`src/rtl/tinyalu_pkg.sv`:
```
// Shared TinyALU definitions used by the result-capture buffer.
package tinyalu_pkg;

  localparam int ALU_RESULT_W     = 16;
  localparam int ALU_SEQ_W        = 8;
  localparam int ALU_CAP_MAX_CONS = 8;

  // One buffered capture at the default widths: sequence tag above the result.
  typedef struct packed {
    logic [ALU_SEQ_W-1:0]    seq;
    logic [ALU_RESULT_W-1:0] result;
  } alu_cap_t;

endpackage

```
`src/rtl/alu_result_rdport.sv`:
```
// One consumer read port of the broadcast capture FIFO: owns its read pointer,
// computes its occupancy and handles valid/ready popping and enable tracking.
module alu_result_rdport #(
  parameter int PTR_W = 4
) (
  input  logic             clk,
  input  logic             reset_n,
  input  logic             cons_en,
  input  logic             out_ready,
  input  logic [PTR_W-1:0] wp_q,
  input  logic [PTR_W-1:0] wp_d,
  output logic [PTR_W-2:0] rd_addr,
  output logic [PTR_W-1:0] cnt,
  output logic             out_valid
);

  logic [PTR_W-1:0] rp_q;
  logic [PTR_W-1:0] rp_d;
  logic             pop;

  // Occupancy, head valid and next read pointer; a disabled port shadows the
  // write pointer so that on re-enable it only sees later captures.
  always_comb begin
    cnt       = wp_q - rp_q;
    out_valid = cons_en && (cnt != '0);
    pop       = out_valid && out_ready;
    rd_addr   = rp_q[PTR_W-2:0];
    rp_d      = rp_q;
    if (!cons_en) begin
      rp_d = wp_d;
    end else if (pop) begin
      rp_d = rp_q + PTR_W'(1);
    end
  end

  // Read pointer register.
  always_ff @(posedge clk or negedge reset_n) begin
    if (!reset_n) begin
      rp_q <= '0;
    end else begin
      rp_q <= rp_d;
    end
  end

endmodule

```
`src/rtl/alu_result_capture.sv`:
```
// Captures TinyALU results on each done strobe, tags them with a sequence
// number and broadcasts them to several independent valid/ready consumers.
module alu_result_capture
  import tinyalu_pkg::*;
#(
  parameter int RESULT_W = ALU_RESULT_W,
  parameter int DEPTH    = 8,
  parameter int NUM_CONS = 2,
  parameter int SEQ_W    = ALU_SEQ_W,
  parameter int DROP_W   = 16
) (
  input  logic                         clk,
  input  logic                         reset_n,
  input  logic                         done,
  input  logic [RESULT_W-1:0]          result,
  input  logic [NUM_CONS-1:0]          cons_en,
  output logic [NUM_CONS-1:0]          out_valid,
  input  logic [NUM_CONS-1:0]          out_ready,
  output logic [NUM_CONS*RESULT_W-1:0] out_result,
  output logic [NUM_CONS*SEQ_W-1:0]    out_seq,
  input  logic                         clr_err,
  output logic                         overflow,
  output logic [DROP_W-1:0]            drop_cnt,
  output logic [$clog2(DEPTH):0]       level
);

  localparam int AW    = $clog2(DEPTH);
  localparam int PTR_W = AW + 1;

  logic [SEQ_W+RESULT_W-1:0] mem [DEPTH];

  logic [PTR_W-1:0]  wp_q, wp_d;
  logic [SEQ_W-1:0]  seq_q, seq_d;
  logic              overflow_q, overflow_d;
  logic [DROP_W-1:0] drop_cnt_q, drop_cnt_d;
  logic [PTR_W-1:0]  level_d;
  logic              full;
  logic              capture;
  logic              drop;

  logic [PTR_W-1:0]  cnt     [NUM_CONS];
  logic [AW-1:0]     rd_addr [NUM_CONS];

  // Full/level reduction over enabled consumers from registered pointers, then
  // capture/drop decisions; a clear overrides a same-cycle drop.
  always_comb begin
    full    = 1'b0;
    level_d = '0;
    for (int i = 0; i < NUM_CONS; i++) begin
      if (cons_en[i]) begin
        if (cnt[i] == PTR_W'(DEPTH)) full = 1'b1;
        if (cnt[i] > level_d) level_d = cnt[i];
      end
    end
    capture    = done && !full;
    drop       = done && full;
    wp_d       = wp_q + PTR_W'(capture);
    seq_d      = seq_q + SEQ_W'(capture);
    overflow_d = overflow_q;
    drop_cnt_d = drop_cnt_q;
    if (clr_err) begin
      overflow_d = 1'b0;
      drop_cnt_d = '0;
    end else if (drop) begin
      overflow_d = 1'b1;
      if (drop_cnt_q != {DROP_W{1'b1}}) drop_cnt_d = drop_cnt_q + DROP_W'(1);
    end
  end

  // Write pointer, sequence tag and error state registers.
  always_ff @(posedge clk or negedge reset_n) begin
    if (!reset_n) begin
      wp_q       <= '0;
      seq_q      <= '0;
      overflow_q <= 1'b0;
      drop_cnt_q <= '0;
    end else begin
      wp_q       <= wp_d;
      seq_q      <= seq_d;
      overflow_q <= overflow_d;
      drop_cnt_q <= drop_cnt_d;
    end
  end

  // Capture storage; contents are meaningless until written, so no reset.
  always_ff @(posedge clk) begin
    if (capture) mem[wp_q[AW-1:0]] <= {seq_q, result};
  end

  for (genvar g = 0; g < NUM_CONS; g++) begin : g_port
    alu_result_rdport #(
      .PTR_W (PTR_W)
    ) u_rdport (
      .clk       (clk),
      .reset_n   (reset_n),
      .cons_en   (cons_en[g]),
      .out_ready (out_ready[g]),
      .wp_q      (wp_q),
      .wp_d      (wp_d),
      .rd_addr   (rd_addr[g]),
      .cnt       (cnt[g]),
      .out_valid (out_valid[g])
    );

    assign out_result[g*RESULT_W +: RESULT_W] = mem[rd_addr[g]][RESULT_W-1:0];
    assign out_seq[g*SEQ_W +: SEQ_W]          = mem[rd_addr[g]][SEQ_W+RESULT_W-1:RESULT_W];
  end

  assign overflow = overflow_q;
  assign drop_cnt = drop_cnt_q;
  assign level    = level_d;

endmodule

```
`config.mk`:
```
export PLATFORM = asap7
export DESIGN_NAME = alu_result_capture
export DESIGN_NICKNAME = d
export VERILOG_FILES = /design/src/rtl/tinyalu_pkg.sv /design/src/rtl/alu_result_rdport.sv /design/src/rtl/alu_result_capture.sv
export SDC_FILE = /design/constraint.sdc
export NUM_CORES = 1
export LEC_CHECK = 0
export ABC_AREA = 0
export ABC_CLOCK_PERIOD_IN_PS = 470
export BUFFER_PORTS_ARGS = -buffer_cell BUFx2_ASAP7_75t_R
export CORE_MARGIN = 0.5
export CORE_UTILIZATION = 62
export CORNER = BC
export DETAILED_ROUTE_END_ITERATION = 8
export PLACE_DENSITY = 0.94
export SLEW_MARGIN = 30
export SYNTH_ARGS = -nofsm -noshare
export SYNTH_HDL_FRONTEND = slang
export SYNTH_SLANG_ARGS = --single-unit
```
`constraint.sdc`:
```
# times in ps, capacitances in fF
create_clock -name clk -period 470 [get_ports clk]
set_input_delay 47 -clock clk [delete_from_list [all_inputs] [get_ports clk]]
set_output_delay 47 -clock clk [all_outputs]
set_load 5 [all_outputs]
```
Word-level counts from Yosys, hierarchy flattened
Memories as Yosys holds them, arrays and structs flattened.
Index checks and enable logic that the tools add are counted.
W data, S select, Z words.
- output and inout bits: 71
- memories: 1
- logic and storage cells: 52
- input port bits: 24
- register bits: 37
- bits in writable memories: 192
- magnitude comparators: 2
- equal/unequal tests: 5
- reductions and logical operators: 12
- muxes and demuxes: 19
- $add $sub $neg: 7
- memory list (memory ; depth ; width ; read ports ; clocked after Yosys merged registers in ; write ports ; RTL line ; text):
    mem ; 8 ; 24 ; 2 ; 0 ; 1 ; alu_result_capture.sv:30 ; logic [SEQ_W+RESULT_W-1:0] mem [DEPTH];
- operators by type and width (cell ; number):
    $mux W16 ; 3
    $mux W4 ; 8
    $add A16 B1 Y16 const B ; 1
    $ne A16 B16 Y1 const B ; 1
    $add A4 B1 Y4 const B ; 2
    $add A8 B1 Y8 ; 1
    $eq A4 B4 Y1 const B ; 2
    $mux W1 ; 8
    $reduce_bool A4 Y1 ; 2
    $sub A4 B4 Y4 ; 2
    $logic_and A1 B1 Y1 ; 6
    $add A4 B1 Y4 ; 1
    $gt A4 B1 Y1 const B ; 1
    $gt A4 B4 Y1 ; 1
    $ne A2 B1 Y1 const B ; 2
    $reduce_bool A2 Y1 ; 2
    $reduce_and A2 Y1 ; 1
    $logic_not A1 Y1 ; 1

Logic depth before layout (Yosys ltp)
Gate-level depths: netlist (run 1).
- word-level depth: 10
- depth in mapped cells: 16
- mapped depth without buffers: 12

Cells and area by module
Synthesis (run 1) repeated with hierarchy kept, for this count alone.
- cell total of the unflattened synthesis: 1620
- area, all modules: 195.649 um^2
- by module, submodules not included (module ; instances ; cells an instance ; sequential area each (um^2) ; area an instance (um^2)):
    alu_result_capture ; 1 ; 1510 ; 66.981 ; 181.331
    alu_result_rdport ; 2 ; 55 ; 1.516 ; 7.159

Least setup slack after synthesis (run 1)
No wires, ideal clock.
- path kind: flip-flop to flip-flop
- start: reg g_port[1].u_rdport.rp_q[1]
- end: mem mem[0][21] (netlist name)
- library setup time: 15.1 ps
- required time: 454.9 ps
- path buffers: 6
- arrival: 365.5 ps
- clock period less this slack: 380.6 ps
- path slack: 89.4 ps
- stages on the path, launching flop included: 16
- cell sequence: DFFASRHQNx1 -> BUFx2 -> BUFx2 -> BUFx2 -> INVx1 -> FAx1 -> INVx1 -> FAx1 -> OR3x2 -> NOR3x1 -> BUFx3 -> AOI211x1 -> BUFx3 -> BUFx2 -> NAND2x1 -> OA21x2
- cells in the longest elaborated chain, start to end: 8
- ends and longest elaborated chain (what ; RTL line ; text):
    from (decl) ; alu_result_rdport.sv:17 ; logic [PTR_W-1:0] rp_q;
    from (signal assigned) ; alu_result_rdport.sv:41 ; rp_q <= rp_d;
    $sub A4 B4 Y4 ; alu_result_rdport.sv:24 ; cnt = wp_q - rp_q;
    $eq A4 B4 Y1 ; alu_result_capture.sv:51 ; if (cnt[i] == PTR_W'(DEPTH)) full = 1'b1;
    $mux W1 ; alu_result_capture.sv:51 ;
    $mux W1 ; alu_result_capture.sv:50 ; if (cons_en[i]) begin
    $logic_not A1 Y1 ; alu_result_capture.sv:55 ; capture = done && !full;
    $logic_and A1 B1 Y1 ; alu_result_capture.sv:55 ;
    $mux W1 ; alu_result_capture.sv:87 ; if (capture) mem[wp_q[AW-1:0]] <= {seq_q, result};
    $mux W1 (not written as such) ; alu_result_capture.sv:87 ;
    to (decl) ; alu_result_capture.sv:30 ;
Every way passes these cells.

Worst setup path after layout (run 1)
- start: reg g_port[0].u_rdport.rp_q[0]
- end: out out_seq[1]
- cells in the longest elaborated chain, start to end: 1
- ends and longest elaborated chain (what ; RTL line ; text):
    from (decl) ; alu_result_rdport.sv:17 ;
    from (signal assigned) ; alu_result_rdport.sv:41 ;
    $mem_v2 Z8 W24 ; - ;
    to (decl) ; alu_result_capture.sv:20 ; output logic [NUM_CONS*SEQ_W-1:0] out_seq,
Every way passes these cells.

==> flow_summary.ini, run 1 <==
[layout]
nNetsFinal = 1757
layout-drive-gt1-share_pct = 35.7
stdcell_count = 1878
n_antenna_cell = 0
nFillCells = 1482
syn2layout_area_growth_pct = 6.96

[floorplanning]
start_util_pct = 62.6
dieArea_sq_um = 357
ios = 95
core_sq_um = 318
fp.dieH_um = 18.9
rows = 66
die_x_um = 18.9

[setup_path]
crit_arrival_ps = 392
r2r_slack_ps = 56
required_ps = 423
worst_setup_path_end_kind = output pin
cp-start-kind = flop
crit_type = flop to output pin
crit_path_max_fanout = 90

[synth]
synth_flop_cell = DFFHQNx1
synth-xor-area-share_pct = 2.20
yosysMostFrequentCell = NAND2x1
yosys-top-cells-area = DFFHQNx1 28%, NAND2x1 13%, OA21x2 10%
syn_avg_cell_area_sq_um = 0.120
netlist_instances = 1658
synth-seq-area-share_pct = 35.2
ys_types = 39
synthAdderAreaFrac_pct = 0.308
synth_largest_area_cell = DFFHQNx1
synth_comb_area_leader = compound AO/OA/AOI/OAI gates
async_flop_share_pct = 16.2
yosysWarningCount = 1
synth_area_sq_um = 199
synth-compound-area-share_pct = 29.1
ys_seq_elements = 229
synthDominantCellAreaShare_pct = 28.2
synth_common_cells = 305 x NAND2x1, 197 x OA21x2, 192 x DFFHQNx1, 173 x AO21x1, 165 x INVx1
synthSimpleGateAreaFrac_pct = 24.2

[global_route]
grt_pass1_vias = 13900
grt_max_degree = 145
use_m4_pct = 2.47
busiest_layer = M2
grt_usage_pct = 14.2
use_m3_pct = 30.9
m2_usage_pct = 32.2
grt_pass1_wl_um = 6730
gr-total-overflow = 0

[clock_network]
cts_resized = 0
cts_made_buffers = 27
cts_tree = done
clk_latency_ps = 75
cts_root_buffer = BUFx4
cts_buffer_depth = 3
clk_pin_slew_ps = 11
clock-sinks = 229
cts_max_level = 1

[sta]
fmax_mhz = 2280
period_share_pct = 93.4
clock_skew_ps = 5.99
maxSlewViolCount = 0
rsz0062_at_grt = false
worst_slew_pin_slew_ps = 188
period_needed_ps = 439
timing.setup.tns_ps = 0
max_slew_margin_pct = 41.3
setup-violations-final = 0
final-hold-violation-count = 0

[drt]
routedWlPerCell_um = 2.28
dr.pass1.iters = 4
detail_route.iter0.violations = 302
ant_nets = 0
wl_um = 4270
drc_errors = 0
vias_per_cell = 7.99
num_vias = 15000

[placed_design]
placed_cells = 1811
dpl.hpwl_um = 2570
place.gp.congestion = 0.545
port_buffers = 94

[power]
total_power_uw = 5980
p_clk_share_pct = 10.9
p_int_uw = 3520
pwr-share-comb_pct = 61.7
seq_power_share_pct = 27.5
ir_worst_vdd_v = 0.00860
power_switching_share_pct = 41.2
pwr_density_cell_mw_per_mm2 = 28100
switchingPower_uw = 2460
leakage_uw = 0.129

[run_status]
status = finished, final reports clean

[worst_hold_path]
min_path_type = input port to flop

[job]
cap_violations = 0
-- sequential cells by signal, indices dropped and copies added (netlist names) --
signal / count
drop_cnt: 16
mem: 192
overflow: 1
g_port.u_rdport.rp_q: 8
seq_q: 8
wp_q: 4
-- repair_timing --
item	4_1_cts	5_1_grt
hold buffers	20	0
endpoints found under the hold margin	134	0
setup buffers	0	0
-- power by group through the flow --
stage	clock, uW	sequential (uW)	combinational, uW
3_5_place_dp	0	1660	3630
2_1_floorplan	0	1610	3240
6_report	650	1640	3690
3_3_place_gp	0	1660	3580
5_1_grt	670	1660	3810
4_1_cts	646	1640	3650
-- worst paths after layout --
check                                            from                         end  cells after the start
max                        g_port[0].u_rdport.rp_q[0]                  out_seq[1]                      6
min reg2reg                                mem[3][11]                  mem[3][11]                      2
min                                        cons_en[0]  g_port[0].u_rdport.rp_q[0]                      2
min in group asynchronous                     reset_n                 drop_cnt[7]                      2
max reg2reg                                   wp_q[0]                  mem[7][12]                     13
max in group asynchronous                     reset_n                    seq_q[0]                      2
-- critical path, stage by stage (launching register included) --
cell	delay, ps
DFFASRHQNx1	48
BUFx6f	35
BUFx6f	49
OA211x2	53
OR3x1	21
OA21x2	13
BUFx2	19
-- per-stage QoR --
step,cell area [sq um],util (%),hold slack [ps],setup WS [ps]
after floorplan,200,-,30.1,89.4
after global placement,203,64.0,45.1,73.0
after detailed placement,203,64.0,44.8,65.8
after CTS,212,66.7,2.50,48.1
after global routing,213,66.9,2.02,20.8
final,213,66.9,2.66,31.0
-- cell families (layout without fill, tap and decap cells) --
| group | Yosys count | in the layout |
|---|---|---|
| adder cells (fa/ha/maj) | 3 | 3 |
| buffers and inverters | 301 | 353 |
| other | 1 | 37 |
| AO/OA/AOI/OAI | 554 | 554 |
| XOR/XNOR | 27 | 27 |
| AND/OR/NAND/NOR | 543 | 543 |
| flip-flops | 229 | 229 |
-- layout by cell type (no fill, tap or decap), drive strengths merged, types with 7 or more instances in the layout --
master and count:
NAND2 305, OA21 197, DFFHQN 192, BUF 185
AO21 175, INV 167, OA211 155, OR3 74
NOR2 71, AND2 44, DFFASRHQN 37, TIEHI 37
AND3 20, XNOR2 20, AND4 9, OAI21 7
XOR2 7
-- cell type report --
| cell class | instances | area [sq um] | share of cell area [%] |
|---|---|---|---|
| clock inverters | 2 | 0.423 | 0.199 |
| well taps | 132 | 3.85 | 1.81 |
| multi-input cells | 1127 | 111 | 52.1 |
| repair buffers | 142 | 11.6 | 5.47 |
| tie cells | 37 | 1.62 | 0.761 |
| inverters | 166 | 7.28 | 3.42 |
| clock buffers | 43 | 6.95 | 3.27 |
| flip-flops and latches | 229 | 70.0 | 32.9 |
-- metal layers --
layer	share of wire [%]	wire length, um	up-vias
M1	-	-	5651
M2	32	1350	8037
M3	52	2230	1192
M4	14	591	125
M5	2.5	105	0
M6	0	0	0
M7	0	0	-
No activity file was read; power rests on OpenSTA's default activity.
==> run 2, diff against run 1 <==
--- a/config.mk
+++ b/config.mk
@@ -16,4 +16,6 @@
 export SLEW_MARGIN = 30
 export SYNTH_ARGS = -nofsm -noshare
 export SYNTH_HDL_FRONTEND = slang
+export SYNTH_HIERARCHICAL = 1
+export SYNTH_MINIMUM_KEEP_SIZE = 0
 export SYNTH_SLANG_ARGS = --single-unit
==> flow_summary.ini, run 2 <==
[sta]
worst_slew_pin_slew_ps = 201
setup-violations-final = 0
fmax_mhz = 2240
clock_skew_ps = 4.91
rsz0062_at_grt = false
period_share_pct = 95.0
maxSlewViolCount = 0
max_slew_margin_pct = 37.1
final-hold-violation-count = 0
period_needed_ps = 446
timing.setup.tns_ps = 0

[synth]
synthDominantCellAreaShare_pct = 28.6
yosys-top-cells-area = DFFHQNx1 29%, AO21x1 10%, OA211x2 8.9%
netlist_instances = 1620
synth-compound-area-share_pct = 27.8
synth-seq-area-share_pct = 35.8
synth_area_sq_um = 196
synthSimpleGateAreaFrac_pct = 25.3
synth_flop_cell = DFFHQNx1
yosysMostFrequentCell = AO21x1
ys_seq_elements = 229
syn_avg_cell_area_sq_um = 0.121
synth-xor-area-share_pct = 2.54
async_flop_share_pct = 16.2
synth_comb_area_leader = compound AO/OA/AOI/OAI gates
synth_common_cells = 232 x AO21x1, 195 x NAND2x1, 192 x DFFHQNx1, 149 x OA211x2, 140 x INVx1
synth_largest_area_cell = DFFHQNx1
ys_types = 42
synthAdderAreaFrac_pct = 0.209
yosysWarningCount = 34

[clock_network]
clock-sinks = 229
hold_buffers = 23
cts_max_level = 1
cts_tree = done
clk_pin_slew_ps = 12
cts_resized = 0
cts_buffer_depth = 3
cts_made_buffers = 28
clk_latency_ps = 75
cts_setup_buffers = 0
cts_root_buffer = BUFx4

[floorplanning]
die_x_um = 18.8
start_util_pct = 62.9
fp.dieH_um = 18.8
rows = 65
core_sq_um = 311
ios = 95
dieArea_sq_um = 352

[setup_path]
crit_cells = 6
crit_path_top_delay_cell = INVx1
required_ps = 423
worstReg2RegStart = wp_q[2]
r2r-end = mem[7][13]
r2r_slack_ps = 45
crit_type = flop to output pin
crit_arrival_ps = 399
crit_path_max_fanout = 56
path_buf_inv = 3
crit_path_max_incr_delay_ps = 71
worst_setup_path_end_kind = output pin
cp-start-kind = flop
path_cells = INVx3, INVx1, OA211x2, OR3x1, OA21x2, BUFx2
cp_top_family = buffers and inverters
reg2reg_depth = 12

[drt]
drc_errors = 0
routedWlPerCell_um = 2.29
ant_nets = 0
dr.pass1.iters = 7
detail_route.iter0.violations = 368
num_vias = 14800
wl_um = 4230
vias_per_cell = 8.00

[layout]
stdcell_count = 1852
seq_area_sq_um = 70.0
n_antenna_cell = 0
multiInputGateArea_sq_um = 109
mostFrequentLayoutCell = AO21x1
nFillCells = 1422
largest_register_ffs = 192
nNetsFinal = 1726
syn2layout_area_growth_pct = 7.63
layout-drive-gt1-share_pct = 36.4
final_cell_mix = 232 x AO21x1, 195 x NAND2x1, 192 x DFFHQNx1, 149 x OA211x2, 137 x INVx1

[placed_design]
place.gp.congestion = 0.558
dpl.hpwl_um = 2660
port_buffers = 94
placed_cells = 1775

[global_route]
grt_max_degree = 99
grt_pass1_wl_um = 6570
grt_pass1_vias = 13300
grt_usage_pct = 14.5
gr-total-overflow = 0

[power]
ir_worst_vdd_v = 0.00765
pwr_density_cell_mw_per_mm2 = 28400
leakage_uw = 0.130

[run_status]
status = finished, final reports clean

[worst_hold_path]
min_path_type = input port to asynchronous set/reset pin

[job]
cap_violations = 0
## run 2: changes by cell type after synthesis, sizes merged, moves of 6 or more
cell and change:
OR3 -9, OR2 +11, OA211 -6, NOR2 +52
NAND2 -110, OA21 -107, AOI21 +28, AND2 +76
AND3 -10, AO21 +57, BUF -7, INV -22
## run 2: worst reg2reg max path, stage delays in order, from the launching register on
cell	delay, ps
DFFASRHQNx1	59
INVx1	42
OA211x2	38
OR3x1	23
XOR2x2	34
INVx5	9
AND2x2	18
AO32x1	38
NOR2x1	32
AND4x1	34
BUFx3	43
NOR2x1	32
AO21x1	18
## run 2: through the flow
step / hold WS (ps) / power, uW / utilization [%] / setup WS (ps) / area [sq um]
2_1_floorplan: 30.1 / 4750 / - / 73.2 / 197
3_5_place_dp: 39.7 / 5230 / 64.6 / 53.2 / 201
6_report: 1.70 / 5970 / 67.7 / 23.7 / 211
5_1_grt: 0.860 / 6120 / 67.7 / 14.2 / 211
4_1_cts: 0.0187 / 5930 / 67.7 / 39.0 / 210
3_3_place_gp: 39.5 / 5180 / 64.6 / 62.5 / 201
## run 2: logic make-up (layout without fill, tap and decap cells)
logic type | after synthesis | count (layout)
simple gates | 556 | 556
compound gates | 527 | 527
buf+inv | 272 | 340
flops | 229 | 229
xor+xnor | 31 | 31
other cells | 3 | 37
fa+ha+maj | 2 | 2
## run 2: power by group
part / switching, uW / internal, uW / total (uW)
combinational: 1850 / 1740 / 3580
sequential: 346 / 1340 / 1690
clock: 280 / 421 / 701
total: 2470 / 3500 / 5970
## run 2: final cells by class
cell class,instances,area share [%]
multi-input cells,1116,51.9
repair buffers,144,5.38
flip-flops and latches,229,33.2
inverters,144,3.10
clock buffers,49,3.69
clock inverters,3,0.0831
well taps,130,1.80
tie cells,37,0.769
## run 2: worst max-delay path by stage
stage	endpoint	start	slack (ps)
5_1_grt	out_result[1]	g_port[0].u_rdport/rp_q[0]	14
2_1_floorplan	g_port[0].u_rdport/rp_q[3]	wp_q[1]	73
4_1_cts	level[1]	wp_q[1]	39
6_report	out_result[1]	g_port[0].u_rdport/rp_q[0]	24
3_5_place_dp	mem[7][16]	wp_q[2]	53
3_3_place_gp	mem[7][13]	wp_q[2]	63
## run 2: layer usage
layer | global-route usage, % | wire, um
M7 | 0 | 0
M6 | 0 | 0
M5 | 2.41 | 104
M4 | 3.29 | 636
M3 | 30.7 | 2140
M2 | 33.9 | 1350
